### src/rtl/psram_lcd_scan.sv
// psram_lcd_scan: pixel-clock raster generator that pops RGB565 words from the
// PSRAM read FIFO and drives a parallel RGB LCD (DE/HSYNC/VSYNC). On FIFO
// underrun it emits black pixels, counts the misses and keeps the raster going.
`timescale 1ns/1ps

module psram_lcd_scan #(
    parameter int H_ACTIVE = 480,
    parameter int H_FP     = 8,
    parameter int H_SYNC   = 4,
    parameter int H_BP     = 43,
    parameter int V_ACTIVE = 272,
    parameter int V_FP     = 4,
    parameter int V_SYNC   = 4,
    parameter int V_BP     = 12
) (
    input  logic        clk,
    input  logic        reset,
    input  logic [16:0] fifo_q,
    input  logic        fifo_empty,
    output logic        fifo_rdreq,
    output logic        lcd_de,
    output logic        lcd_hsync,
    output logic        lcd_vsync,
    output logic [4:0]  lcd_r,
    output logic [5:0]  lcd_g,
    output logic [4:0]  lcd_b,
    output logic        frame_start,
    output logic [15:0] underflow_cnt
);

    localparam int unsigned CW = 11;

    localparam logic [CW-1:0] H_ACT_END = CW'(H_ACTIVE);
    localparam logic [CW-1:0] HS_START  = CW'(H_ACTIVE + H_FP);
    localparam logic [CW-1:0] HS_END    = CW'(H_ACTIVE + H_FP + H_SYNC);
    localparam logic [CW-1:0] H_LAST    = CW'(H_ACTIVE + H_FP + H_SYNC + H_BP - 1);
    localparam logic [CW-1:0] V_ACT_END = CW'(V_ACTIVE);
    localparam logic [CW-1:0] VS_START  = CW'(V_ACTIVE + V_FP);
    localparam logic [CW-1:0] VS_END    = CW'(V_ACTIVE + V_FP + V_SYNC);
    localparam logic [CW-1:0] V_LAST    = CW'(V_ACTIVE + V_FP + V_SYNC + V_BP - 1);

    typedef enum logic {
        S_IDLE = 1'b0,
        S_RUN  = 1'b1
    } state_t;

    state_t          state;
    logic [CW-1:0]   h_cnt;
    logic [CW-1:0]   v_cnt;

    logic            run_c;
    logic            active_c;
    logic            hsync_n_c;
    logic            vsync_n_c;
    logic            sof_c;

    logic            active_d;
    logic            hsync_n_d;
    logic            vsync_n_d;
    logic            taken_d;
    logic            sof_d;
    logic            pixel_ok_c;

    // Bit 16 of the FIFO word carries no pixel information.
    logic            fifo_q_unused;
    assign fifo_q_unused = fifo_q[16];

    // Raster position decode from the live counters.
    always_comb begin
        run_c      = (state == S_RUN);
        active_c   = (h_cnt < H_ACT_END) && (v_cnt < V_ACT_END);
        hsync_n_c  = !((h_cnt >= HS_START) && (h_cnt < HS_END));
        vsync_n_c  = !((v_cnt >= VS_START) && (v_cnt < VS_END));
        sof_c      = active_c && (h_cnt == '0) && (v_cnt == '0);
        fifo_rdreq = run_c && active_c && !fifo_empty && !reset;
    end

    // Start-up FSM and free-running h/v counters; IDLE holds the raster at 0,0.
    always_ff @(posedge clk or posedge reset) begin
        if (reset) begin
            state <= S_IDLE;
            h_cnt <= '0;
            v_cnt <= '0;
        end else begin
            case (state)
                S_IDLE: begin
                    h_cnt <= '0;
                    v_cnt <= '0;
                    if (!fifo_empty) begin
                        state <= S_RUN;
                    end
                end
                S_RUN: begin
                    if (h_cnt == H_LAST) begin
                        h_cnt <= '0;
                        if (v_cnt == V_LAST) begin
                            v_cnt <= '0;
                        end else begin
                            v_cnt <= v_cnt + CW'(1);
                        end
                    end else begin
                        h_cnt <= h_cnt + CW'(1);
                    end
                end
                default: begin
                    state <= S_IDLE;
                    h_cnt <= '0;
                    v_cnt <= '0;
                end
            endcase
        end
    end

    // Stage 1: delay timing by one clock so it lines up with the popped word.
    always_ff @(posedge clk or posedge reset) begin
        if (reset) begin
            active_d  <= 1'b0;
            hsync_n_d <= 1'b1;
            vsync_n_d <= 1'b1;
            taken_d   <= 1'b0;
            sof_d     <= 1'b0;
        end else if (run_c) begin
            active_d  <= active_c;
            hsync_n_d <= hsync_n_c;
            vsync_n_d <= vsync_n_c;
            taken_d   <= fifo_rdreq;
            sof_d     <= sof_c;
        end else begin
            active_d  <= 1'b0;
            hsync_n_d <= 1'b1;
            vsync_n_d <= 1'b1;
            taken_d   <= 1'b0;
            sof_d     <= 1'b0;
        end
    end

    // Saturating count of active pixels that found the FIFO empty.
    always_ff @(posedge clk or posedge reset) begin
        if (reset) begin
            underflow_cnt <= '0;
        end else if (run_c && active_c && fifo_empty && (underflow_cnt != 16'hFFFF)) begin
            underflow_cnt <= underflow_cnt + 16'd1;
        end
    end

    // LCD pins: stage-1 timing plus FIFO data, black when no word was popped.
    always_comb begin
        pixel_ok_c  = active_d && taken_d;
        lcd_de      = active_d;
        lcd_hsync   = hsync_n_d;
        lcd_vsync   = vsync_n_d;
        frame_start = sof_d;
        lcd_r       = pixel_ok_c ? fifo_q[15:11] : 5'd0;
        lcd_g       = pixel_ok_c ? fifo_q[10:5]  : 6'd0;
        lcd_b       = pixel_ok_c ? fifo_q[4:0]   : 5'd0;
    end

endmodule

### config.mk
export PLATFORM = asap7
export DESIGN_NAME = psram_lcd_scan
export DESIGN_NICKNAME = d
export VERILOG_FILES = /design/src/rtl/psram_lcd_scan.sv
export SDC_FILE = /design/constraint.sdc
export NUM_CORES = 1
export LEC_CHECK = 0
export BUFFER_PORTS_ARGS = -buffer_cell BUFx2_ASAP7_75t_R
export CORE_MARGIN = 1
export CORE_UTILIZATION = 61
export CORNER = TC
export CTS_BUF_LIST = BUFx4_ASAP7_75t_R BUFx8_ASAP7_75t_R
export CTS_CLUSTER_DIAMETER = 50
export DETAILED_ROUTE_END_ITERATION = 8
export PLACE_DENSITY = 0.89
export SYNTH_ARGS = -nofsm -noshare
export SYNTH_HDL_FRONTEND = slang
export SYNTH_SLANG_ARGS = --single-unit
### constraint.sdc
# times in ps, capacitances in fF
create_clock -name clk -period 580 [get_ports clk]
set_clock_uncertainty 15 [all_clocks]
set_input_delay 116 -clock clk [delete_from_list [all_inputs] [get_ports clk]]
set_output_delay 116 -clock clk [all_outputs]
set_load 2 [all_outputs]
## After elaboration in Yosys (flattened, before gate mapping)

Index checks and enable logic that the tools add are counted.

| word-level totals | value |
|---|---|
| output and inout port bits | 37 |
| register bits after elaboration | 44 |
| bits of input ports | 20 |
| logic and storage cells | 55 |

| operators by class | value |
|---|---|
| bitwise operators | 1 |
| magnitude comparators | 6 |
| add/sub/neg operators | 3 |
| reductions and logical operators | 17 |
| eq/ne operators | 4 |
| muxes and demuxes | 15 |

Operators by type and width:

| kind | count |
|---|---|
| $lt 11x9->1 const B | 4 |
| $pmux 11 s2 | 2 |
| $mux 11 | 3 |
| $add 11x1->11 const B | 2 |
| $ge 11x9->1 const B | 2 |
| $logic_not 11->1 | 2 |
| $add 16x1->16 const B | 1 |
| $ne 16x16->1 const B | 1 |
| $eq 11x10->1 const B | 1 |
| $eq 11x9->1 const B | 1 |
| $logic_and 1x1->1 | 11 |
| $mux 5 | 2 |
| $mux 1 | 7 |
| $mux 6 | 1 |
| $logic_not 1->1 | 4 |
| $ne 2x1->1 const B | 1 |
| $not 1->1 | 1 |

## Longest topological paths before layout

Gate-level depths: netlist of the first run.

| logic depth | value |
|---|---|
| depth after elaboration | 6 |
| mapped depth | 7 |
| depth with buffers taken out | 5 |

## Worst setup path before layout of the first run

No wires, ideal clock.

| path | value |
|---|---|
| path type | input port to output port |
| from | input port reset |
| to | output port fifo_rdreq |
| buffers on the path | 0 |
| setup slack | 133.8 ps |
| data arrival time | 315.2 ps |
| required time | 449.0 ps |
| stages on the path | 2 |
| path through | INVx1 -> AND3x1 |

| between the ends | value |
|---|---|
| longest elaborated chain between the ends | 2 |

RTL lines:

| item | line | source |
|---|---|---|
| start, declared | 17 | `input logic reset,` |
| $logic_not 1->1 (no line) | - |  |
| $logic_and 1x1->1 | 75 | `fifo_rdreq = run_c && active_c && !fifo_empty && !reset;` |
| end, declared | 20 | `output logic fifo_rdreq,` |

No other way between the ends.

## Worst setup path after layout of the first run

| path | value |
|---|---|
| from | register v_cnt[7] |
| to | output port fifo_rdreq |

| between the ends | value |
|---|---|
| longest elaborated chain between the ends | 5 |

RTL lines:

| item | line | source |
|---|---|---|
| start, declared | 49 | `logic [CW-1:0] v_cnt;` |
| start signal, assigned | 99 | `v_cnt <= v_cnt + CW'(1);` |
| $lt 11x9->1 | 71 | `active_c = (h_cnt < H_ACT_END) && (v_cnt < V_ACT_END);` |
| $logic_and 1x1->1 | 71 |  |
| $logic_and 1x1->1 (3 in series) | 75 |  |

No other way between the ends.

==> run summary, run 1 <==
Latest clock arrival within the worst-skew pair -> 57 ps
Setup WS pre-CTS -> 196 ps
RR Endpoint -> underflow_cnt[11]
Number of I/O pins -> 57
Unrepaired setup endpoints after global routing -> false
Fin crit share -> 77.6%
Initial DRC count -> 52
Vias per inst -> 6.45
Post-synth cell types -> 30
Sink Count -> 44
Fin crit period -> 450 ps
Worst setup path class -> reg -> out
Fill cells -> 268
Nets -> 355
Worst-Margin Slew -> 133 ps
Register Area -> 16.7 µm²
Ranking of synthesized cells by area -> DFFASRHQNx1 (47%), AND2x2 (6.5%), XNOR2x2 (5.5%)
Mean Syn Cell Area -> 0.148 µm²
FP Rows -> 27
First-pass GRT wire length -> 1060 µm
Seq cells post-synth -> 44
Setup TNS -> 0 ps
Class of the worst hold path -> in -> reg
Hold_buf cts -> 0
Share of layout cells above drive strength 1 -> 36.3%
Vias in the first global route -> 2418
Max Clk Rate -> 2220 MHz
R2r startpoint -> run_c
Leakage -> 33.4 nW
Final Cell Area -> 42.6 µm²
CP max FO -> 7
Core Area -> 55.1 µm²
H-Tree Level Count -> 2
Final number of max-transition violations -> 0
Gr ovfl total -> 0
Worst Hold End -> run_c
DR vias -> 2517
Antenna viol nets, final -> 0
Dpl hpwl -> 491 µm
PortBufs -> 55
Cells after Synth -> 238
Routed Wire Length -> 637 µm
Setup crit start kind -> flop
GPL Wtd Cong -> 0.527
FF-to-FF setup slack -> 217 ps
Synth warn -> 1
Die Y -> 9.59 µm
HP Start -> fifo_empty
Chip Width -> 9.59 µm
Max-slew headroom -> 58.3%
Drt drc -> 0
Num CTS Buffers -> 5
Critical Path RT -> 449 ps
Final core occ -> 77.3%
Clock Root Buffer -> BUFx4
CP endpoint kind -> output pin
Max Root-Sink Buffers -> 2
Finish-stage setup viols -> 0
Worst setup margin -> 130 ps
Die area -> 92.0 µm²
Cell taking the most area after synthesis -> DFFASRHQNx1
Synth top area share -> 47.4%
Largest net degree at the start of global routing -> 45
Final hold slack -> 52.2 ps
Post-synthesis sequential area ratio -> 47.4%
VDD IR-drop max -> 1.21 mV
N_diodes -> 0
Placed Area -> 41.9 µm²
Status -> finished, final reports clean
Starting Density -> 63.8%
CTS clk-pin slew, worst paths -> 24 ps
CTS tree -> built
Hold path depth -> 2
Drt first pass iters -> 4
Worst path arrival time -> 319 ps
Multi-input gate area -> 16.3 µm²
CTS-repair resized insts -> 0
Synthesized cell area -> 35.2 µm²
Total track usage -> 9.19%
Area Overhead vs Synth -> 21.1%
DR WL/cell -> 1.63 µm
Power per cell area -> 3840 nW/µm²
Max Cap Viol -> 0
Reg2reg path depth -> 5
Final hold violations -> 0
Post-CTS setup buffers -> 0
-- layout by cell type, fill, tap and decap left out, drive strengths merged, types with 9 or more instances in the layout --
cell	instances
AND2	27
XOR2	9
AND3	16
DFFASRHQN	44
NAND2	12
XNOR2	13
OR3	19
OR4	14
INV	31
BUF	62
TIEHI	44
-- Yosys cell counts --
master and number:
XNOR2x2 12, AND2x2 26, OR3x1 19, OAI21x1 7, XNOR2x1 1, NOR2x1 8, INVx2 1, OR2x2 4
AO33x2 1, NAND3x1 1, OA211x2 1, OA21x2 1, AO21x1 4, INVx1 28, NAND2x1 12, NOR3x1 1
AOI21x1 1, AND2x4 1, OR5x1 6, AND3x1 14, AND5x1 3, DFFASRHQNx1 44, AND4x1 7, BUFx6f 2
XOR2x2 9, BUFx3 4, TIEHIx1 1, OR4x1 14, AND3x2 2, BUFx2 3
-- worst max-delay path, cell delays in order (launching register included) --
cell         delay [ps]
DFFASRHQNx1          82
AND4x1               43
AO33x2               35
AND5x1               47
AND3x1               30
BUFx2                23
-- power breakdown --
group          switching, mW  leakage, nW  internal (mW)
sequential           0.00560         6.97         0.0686
combinational         0.0207         25.5         0.0202
clock                 0.0285        0.844         0.0198
-- registers in the layout, summed over array words and instances, names as in the netlist --
name	count
frame_start	1
h_cnt	11
lcd_de	1
lcd_hsync	1
lcd_vsync	1
run_c	1
taken_d	1
underflow_cnt	16
v_cnt	11
-- through the flow --
stage / power (mW) / instances
3_3_place_gp: 0.116 / 382
5_1_grt: 0.170 / 390
6_report: 0.163 / 390
2_1_floorplan: 0.104 / 281
3_5_place_dp: 0.117 / 382
4_1_cts: 0.165 / 390
-- layer usage --
metal | track usage (%) | routed length (µm) | up-vias
M7 | 0 | 0 | -
M6 | 0 | 0 | 0
M5 | 4.62 | 43 | 0
M4 | 2.42 | 54 | 52
M3 | 19.4 | 340 | 184
M2 | 18.6 | 198 | 1333
M1 | - | - | 948
-- kinds of logic after synthesis --
kind of cell | count (synthesis) | synth area share, %
other | 1 | 0.124
AND/OR/NAND/NOR | 118 | 31.6
AO/OA/AOI/OAI | 15 | 4.68
XOR/XNOR | 22 | 10.1
flip-flops | 44 | 47.4
buffers and inverters | 38 | 6.09
-- how the worst max path moves through the flow --
| stage | from | end | slack [ps] | cells past startpoint |
|---|---|---|---|---|
| after floorplan | reset | fifo_rdreq | 134 | 2 |
| final | v_cnt[7] | fifo_rdreq | 130 | 5 |
| after global routing | run_c | fifo_rdreq | 121 | 4 |
| after CTS | v_cnt[7] | fifo_rdreq | 131 | 5 |
| after global placement | run_c | fifo_rdreq | 199 | 4 |
| after detailed placement | run_c | fifo_rdreq | 196 | 4 |
-- area by class of cell --
class                      instances  area share, %
sequential                        44           39.1
multi-input combinational        155           38.3
timing repair buffer              56           9.61
tie                               44           4.52
tap                               54           3.69
inverter                          29           3.01
clock buffer                       6           1.44
clock inverter                     2          0.308
No activity file was read; power rests on OpenSTA's default activity.
==> run 2, diff against run 1 <==
--- a/config.mk
+++ b/config.mk
@@ -7,12 +7,12 @@
 export LEC_CHECK = 0
 export BUFFER_PORTS_ARGS = -buffer_cell BUFx2_ASAP7_75t_R
 export CORE_MARGIN = 1
-export CORE_UTILIZATION = 61
+export CORE_UTILIZATION = 57
 export CORNER = TC
 export CTS_BUF_LIST = BUFx4_ASAP7_75t_R BUFx8_ASAP7_75t_R
 export CTS_CLUSTER_DIAMETER = 50
 export DETAILED_ROUTE_END_ITERATION = 8
-export PLACE_DENSITY = 0.89
+export PLACE_DENSITY = 0.84
 export SYNTH_ARGS = -nofsm -noshare
 export SYNTH_HDL_FRONTEND = slang
 export SYNTH_SLANG_ARGS = --single-unit
==> constraint.sdc (replaced) <==
# times in ps, capacitances in fF
create_clock -name clk -period 430 [get_ports clk]
set_clock_uncertainty 15 [all_clocks]
set_input_delay 86 -clock clk [delete_from_list [all_inputs] [get_ports clk]]
set_output_delay 86 -clock clk [all_outputs]
set_load 2 [all_outputs]
==> run 2 against run 1 <==
Count of clock-buffer cells in the layout down 1. Sequential cell count unchanged. Global-route usage down 1.0 points. Register-to-register slack worse by 140 ps. Clock power up 35%. Critical path depth unchanged. Cell count up 1.3%. First-iteration DRC count up 13%. Critical endpoint unchanged. Sequential power up 35%. Largest cell class unchanged. Core utilization down 4.8 points. Total power up 35%.
==> run summary, run 2 (synthesized netlist as in run 1, its figures left out) <==
Power per cell area -> 5140 nW/µm² (was 3840 nW/µm²)
Crit path launch -> v_cnt[4] (was v_cnt[7])
Final hold slack -> 20.9 ps (was 52.2 ps)
Leakage -> 34.0 nW (was 33.4 nW)
DR WL/cell -> 1.61 µm (was 1.63 µm)
Num CTS Buffers -> 5 (unchanged)
GPL Wtd Cong -> 0.535 (was 0.527)
Unrepaired setup endpoints after global routing -> false (unchanged)
DRT M2 WL -> 220 µm (was 198 µm)
Commonest non-fill, non-tap cell in the layout -> BUFx2 (unchanged)
Setup TNS -> 0 ps (unchanged)
Worst setup path class -> reg -> out (unchanged)
Fin crit share -> 95.6%
Top flop regs -> underflow_cnt x16, h_cnt x11, v_cnt x11 (unchanged)
Routed Wire Length -> 637 µm (unchanged)
Worst path arrival time -> 310 ps (was 319 ps)
Final number of max-transition violations -> 0 (unchanged)
Max-slew headroom -> 58.0% (was 58.3%)
Share of layout cells above drive strength 1 -> 36.9% (was 36.3%)
Comb pwr share -> 25.1% (about the same)
Initial DRC count -> 59 (was 52)
R2r startpoint -> h_cnt[9] (was run_c)
Setup crit start kind -> flop (unchanged)
Dpl hpwl -> 477 µm (was 491 µm)
First-pass GRT wire length -> 1060 µm (about the same)
Switching Fraction -> 34.7% (was 33.5%)
Total track usage -> 8.19% (was 9.19%)
DR WL M4 -> 63 µm (was 54 µm)
Max Clk Rate -> 2430 MHz
Core Area -> 59.2 µm² (was 55.1 µm²)
H-Tree Level Count -> 2 (unchanged)
Nets -> 358 (was 355)
Worst-Margin Slew -> 134 ps (was 133 ps)
Setup WS pre-CTS -> 78.0 ps (was 196 ps)
Biggest register -> underflow_cnt (unchanged)
HP Start -> fifo_empty (unchanged)
Commonest cells after routing, fill and taps aside -> BUFx2 (55), DFFASRHQNx1 (44), TIEHIx1 (44) (unchanged)
N_diodes -> 0 (unchanged)
Vias per inst -> 6.37 (was 6.45)
CP endpoint kind -> output pin (unchanged)
Final Cell Area -> 42.9 µm² (was 42.6 µm²)
DR vias -> 2518 (was 2517)
Final hold violations -> 0 (unchanged)
Finish-stage setup viols -> 0 (unchanged)
Int Pwr -> 0.144 mW (was 0.109 mW)
Chip Width -> 9.86 µm (was 9.59 µm)
Wire length on M3 -> 325 µm (was 340 µm)
CTS clk-pin slew, worst paths -> 26 ps (was 24 ps)
Power Total -> 0.220 mW (was 0.163 mW)
Vias in the first global route -> 2358 (was 2418)
Max Cap Viol -> 0 (unchanged)
Largest net degree at the start of global routing -> 45 (unchanged)
Fin crit period -> 411 ps
Clock Power Share -> 29.6% (about the same)
Dpl cells -> 385 (was 382)
Drt drc -> 0 (unchanged)
Starting Density -> 59.4% (was 63.8%)
Non-filler instance count after layout -> 395 (was 390)
CP max FO -> 5 (was 7)
Sink Count -> 44 (unchanged)
Hold_buf cts -> 0 (unchanged)
Clock Root Buffer -> BUFx4 (unchanged)
CTS tree -> built (unchanged)
Final core occ -> 72.5% (was 77.3%)
NetSw -> 0.0765 mW (was 0.0548 mW)
Number of flip-flops in the largest register -> 16 (unchanged)
Gr ovfl total -> 0 (unchanged)
Critical Path RT -> 329 ps (was 449 ps)
VDD IR-drop max -> 1.56 mV (was 1.21 mV)
Die Y -> 9.86 µm (was 9.59 µm)
Die area -> 97.1 µm² (was 92.0 µm²)
Latest clock arrival within the worst-skew pair -> 57 ps (about the same)
Antenna viol nets, final -> 0 (unchanged)
Class of the worst hold path -> in -> reg (unchanged)
Placed Area -> 42.0 µm² (was 41.9 µm²)
PortBufs -> 55 (unchanged)
Worst setup margin -> 18.9 ps (was 130 ps)
Number of I/O pins -> 57 (unchanged)
Max Root-Sink Buffers -> 2 (unchanged)
Drt first pass iters -> 3 (was 4)
FP Rows -> 28 (was 27)
Status -> finished, final reports clean (unchanged)
Seq pwr share -> 45.3% (was 45.4%)
CTS-repair resized insts -> 0 (unchanged)
Area Overhead vs Synth -> 22.0% (was 21.1%)
-- run 2: cell count changes in the layout (fill, tap and decap cells not counted), sizes merged --
cell  before  now
INV       31   32
BUF       62   64
-- run 2: critical path, stage by stage (launching register included) --
cell	delay, ps
DFFASRHQNx1	76
AND4x1	41
AO33x2	35
AND5x1	48
AND3x1	30
BUFx2	23
-- run 2: path summary, 6_finish.rpt --
| path | endpoint | slack, ps | cells after the start |
|---|---|---|---|
| max | fifo_rdreq | 19 | 5 |
| max reg2reg | v_cnt[4] | 73 | 5 |
| min in group asynchronous | underflow_cnt[1] | 57 | 3 |
| max in group asynchronous | lcd_vsync | 274 | 3 |
| min | run_c | 21 | 2 |
| min reg2reg | underflow_cnt[15] | 59 | 2 |
-- run 2: area by class of cell --
cell class / count / area, µm²
Sequential cell: 44 / 16.7
Multi-Input combinational cell: 155 / 16.3
Fill cell: 296 / 16.3
Timing Repair Buffer: 59 / 4.36
Tie cell: 44 / 1.92
Tap cell: 56 / 1.63
Inverter: 29 / 1.28
Clock buffer: 5 / 0.510
Clock inverter: 3 / 0.219
-- run 2: power groups by stage --
| stage | combinational, mW | sequential [mW] | clock [mW] |
|---|---|---|---|
| detailed placement | 0.0554 | 0.103 | 0 |
| global route | 0.0578 | 0.101 | 0.0692 |
| floorplan | 0.0388 | 0.102 | 0 |
| global placement | 0.0546 | 0.102 | 0 |
| CTS | 0.0556 | 0.0999 | 0.0658 |
| finish | 0.0552 | 0.0999 | 0.0653 |
-- run 2: layer usage --
| metal | track usage [%] | up-vias | share of wire, % |
|---|---|---|---|
| M7 | 0 | - | 0 |
| M6 | 0 | 0 | 0 |
| M5 | 3.04 | 0 | 4.1 |
| M4 | 2.58 | 39 | 9.9 |
| M3 | 16.7 | 177 | 51 |
| M2 | 17.7 | 1349 | 35 |
| M1 | - | 953 | - |
-- run 2: timing repair --
action / 4_1_cts / 5_1_grt
setup buffers: 0 / 2
endpoints found under the hold margin: 0 / 0
endpoints found under the setup margin: 0 / 1
==> run 3, diff against run 2 <==
--- a/config.mk
+++ b/config.mk
@@ -5,14 +5,15 @@
 export SDC_FILE = /design/constraint.sdc
 export NUM_CORES = 1
 export LEC_CHECK = 0
+export ABC_AREA = 1
 export BUFFER_PORTS_ARGS = -buffer_cell BUFx2_ASAP7_75t_R
 export CORE_MARGIN = 1
-export CORE_UTILIZATION = 57
+export CORE_UTILIZATION = 59
 export CORNER = TC
 export CTS_BUF_LIST = BUFx4_ASAP7_75t_R BUFx8_ASAP7_75t_R
 export CTS_CLUSTER_DIAMETER = 50
 export DETAILED_ROUTE_END_ITERATION = 8
-export PLACE_DENSITY = 0.84
+export PLACE_DENSITY = 0.85
 export SYNTH_ARGS = -nofsm -noshare
 export SYNTH_HDL_FRONTEND = slang
 export SYNTH_SLANG_ARGS = --single-unit
==> run 3 against run 2 <==
Worst hold slack improved by 3.9 ps. Register-to-register slack improved by 5 ps. Sequential cell count unchanged. First-iteration DRC count decreased by 25%. Via count increased by 12%. Routed wire length increased by 13%. Critical path depth increased by 2. Die area increased by 15%. Sequential share of layout area decreased by 6.3 points. Core utilization decreased by 0.37 points. Combinational power increased by 39%. Critical path type unchanged. Largest power group unchanged.
==> run summary, run 3 <==
Crit path capture -> fifo_rdreq (unchanged)
Clock Root Buffer -> BUFx4 (unchanged)
Reg2reg path depth -> 7 (was 5)
Top flop regs -> underflow_cnt x16, h_cnt x11, v_cnt x11 (unchanged)
Nets -> 425 (was 358)
Worst setup path class -> reg -> out (unchanged)
Vias in the first global route -> 2731 (was 2358)
Setup TNS -> 0 ps (unchanged)
CP max FO -> 4 (was 5)
Synth Flop Type -> DFFASRHQNx1 (unchanged)
Power per cell area -> 4900 nW/µm² (was 5140 nW/µm²)
CP endpoint kind -> output pin (unchanged)
Fin crit period -> 411 ps (about the same)
FP Rows -> 31 (was 28)
R2r startpoint -> v_cnt[8] (was h_cnt[9])
Leakage -> 38.8 nW (was 34.0 nW)
DR vias -> 2820 (was 2518)
Antenna viol nets, final -> 0 (unchanged)
Hold_buf cts -> 0 (unchanged)
Synth top cells by count -> DFFASRHQNx1 (44), INVx1 (40), AND3x1 (31) (was DFFASRHQNx1 (44), INVx1 (28), AND2x2 (26))
Largest net degree at the start of global routing -> 45 (unchanged)
Final number of max-transition violations -> 0 (unchanged)
Num CTS Buffers -> 5 (unchanged)
Status -> finished, final reports clean (unchanged)
Die Y -> 10.5 µm (was 9.86 µm)
GPL Wtd Cong -> 0.567 (was 0.535)
Total track usage -> 8.25% (was 8.19%)
Max Cap Viol -> 0 (unchanged)
Max-slew headroom -> 59.4% (was 58.0%)
Cells along the critical path -> NAND2x2 -> NOR2x1 -> NAND2x1 -> NOR2x2 -> NOR2x2 -> AND3x1 -> BUFx2 (was AND4x1 -> AO33x2 -> AND5x1 -> AND3x1 -> BUFx2)
Initial DRC count -> 44 (was 59)
Wire length on M3 -> 362 µm (was 325 µm)
FF-to-FF setup slack -> 78 ps (was 73 ps)
Biggest register -> underflow_cnt (unchanged)
Critical Path RT -> 329 ps (about the same)
Commonest cells after routing, fill and taps aside -> BUFx2 (55), DFFASRHQNx1 (44), TIEHIx1 (44) (unchanged)
CP max stage delay -> 81 ps (was 76 ps)
DRT M2 WL -> 265 µm (was 220 µm)
CP dominant cell by count -> NOR2x2
Crit path launch -> v_cnt[10] (was v_cnt[4])
Chip Width -> 10.5 µm (was 9.86 µm)
Unrepaired setup endpoints after global routing -> false (unchanged)
Post-synth cell types -> 28 (was 30)
Vias per inst -> 6.03 (was 6.37)
Finish-stage setup viols -> 0 (unchanged)
Max Root-Sink Buffers -> 2 (unchanged)
Setup crit start kind -> flop (unchanged)
Synth warn -> 1 (unchanged)
CTS-repair resized insts -> 0 (unchanged)
CTS clk-pin slew, worst paths -> 25 ps (was 26 ps)
Fill cells -> 380 (was 296)
VDD IR-drop max -> 2.07 mV (was 1.56 mV)
First-pass GRT wire length -> 1220 µm (was 1060 µm)
Post-CTS setup buffers -> 0 (unchanged)
DR WL/cell -> 1.54 µm (was 1.61 µm)
PortBufs -> 55 (unchanged)
Top-count cell post-synth -> DFFASRHQNx1 (unchanged)
Worst-Margin Slew -> 130 ps (was 134 ps)
Ranking of synthesized cells by area -> DFFASRHQNx1 (39%), XOR2x2 (7.1%), OAI21x1 (6.5%) (was DFFASRHQNx1 (47%), AND2x2 (6.5%), XNOR2x2 (5.5%))
HP Start -> fifo_empty (unchanged)
Sink Count -> 44 (unchanged)
N_diodes -> 0 (unchanged)
Max Clk Rate -> 2430 MHz (about the same)
Area Overhead vs Synth -> 18.7% (was 22.0%)
Mean Syn Cell Area -> 0.142 µm² (was 0.148 µm²)
Commonest non-fill, non-tap cell in the layout -> BUFx2 (unchanged)
Share of layout cells above drive strength 1 -> 29.6% (was 36.9%)
Synthesized cell area -> 43.1 µm² (was 35.2 µm²)
Gr ovfl total -> 0 (unchanged)
Worst path arrival time -> 310 ps (about the same)
Drt drc -> 0 (unchanged)
Setup WS pre-CTS -> 77.8 ps (was 78.0 ps)
Core Area -> 71.0 µm² (was 59.2 µm²)
Starting Density -> 60.8% (was 59.4%)
RR Endpoint -> underflow_cnt[1] (was v_cnt[4])
Latest clock arrival within the worst-skew pair -> 56 ps (was 57 ps)
Worst setup margin -> 19.3 ps (was 18.9 ps)
Fin crit share -> 95.5% (was 95.6%)
Seq cells post-synth -> 44 (unchanged)
DR WL M4 -> 77 µm (was 63 µm)
Worst path slowest cell -> DFFASRHQNx1 (unchanged)
Final Cell Area -> 51.2 µm² (was 42.9 µm²)
Placed Area -> 50.4 µm² (was 42.0 µm²)
Power Total -> 0.251 mW (was 0.220 mW)
Number of I/O pins -> 57 (unchanged)
Class of the worst hold path -> in -> reg (unchanged)
CTS tree -> built (unchanged)
Synth top area share -> 38.7% (was 47.4%)
H-Tree Level Count -> 2 (unchanged)
Cells after Synth -> 303 (was 238)
Post-synthesis async set-or-reset flop share -> 100% (unchanged)
Cell taking the most area after synthesis -> DFFASRHQNx1 (unchanged)
Number of flip-flops in the largest register -> 16 (unchanged)
Dpl hpwl -> 578 µm (was 477 µm)
Routed Wire Length -> 721 µm (was 637 µm)
Die area -> 111 µm² (was 97.1 µm²)
Final hold violations -> 0 (unchanged)
Drt first pass iters -> 3 (unchanged)
Post-synthesis sequential area ratio -> 38.7% (was 47.4%)
run 3: kinds of logic (layout without fill, tap and decap cells):
kind of cell / Yosys count / after routing / share of synthesized area, %
simple gates: 141 / 141 / 35.9
other cells: 1 / 44 / 0.101
buf+inv: 54 / 114 / 6.76
flops: 44 / 44 / 38.7
compound gates: 44 / 44 / 11.5
xor+xnor: 19 / 19 / 7.07
run 3: metrics by stage:
stage	hold WS (ps)	utilization [%]	std cells
final	24.8	72.1	468
after global routing	22.5	72.1	468
after CTS	23.8	72.1	468
after detailed placement	41.4	71.0	460
after global placement	41.0	71.0	460
after floorplan	38.6	-	346
run 3: worst max-delay path: cells and delay by family, from the launching register on:
family        cells  cell delay (ps)
buf+inv           1               24
flops             1               81
simple gates      6              146
run 3: metal layers:
| layer | global-route usage, % | vias up | share of wire [%] |
|---|---|---|---|
| M5 | 1.82 | 0 | 2.1 |
| M4 | 2.67 | 19 | 11 |
| M7 | 0 | - | 0 |
| M1 | - | 1128 | - |
| M3 | 17.0 | 156 | 50 |
| M6 | 0 | 0 | 0 |
| M2 | 18.6 | 1517 | 37 |
run 3: worst min-delay path by stage:
stage                     cells past startpoint                 to  slack [ps]
final                                         2              run_c          25
after detailed placement                      1  underflow_cnt[15]          41
after global placement                        1  underflow_cnt[15]          41
after floorplan                               1  underflow_cnt[15]          39
after global routing                          2              run_c          22
after CTS                                     2              run_c          24
run 3: report_power, final:
part	switching [mW]	leakage, nW	total (mW)	internal [mW]
Sequential	0.0134	6.91	0.105	0.0913
Combinational	0.0403	30.9	0.0767	0.0363
Clock	0.0385	0.964	0.0693	0.0308
run 3: final cells by class:
type / count / area, µm² / share of cell area [%]
inverters: 49 / 2.30 / 4.50
repair buffers: 57 / 4.18 / 8.17
clock buffers: 7 / 0.714 / 1.40
well taps: 62 / 1.81 / 3.53
clock inverters: 1 / 0.102 / 0.199
tie cells: 44 / 1.92 / 3.76
multi-input cells: 204 / 23.5 / 45.9
flip-flops and latches: 44 / 16.7 / 32.6
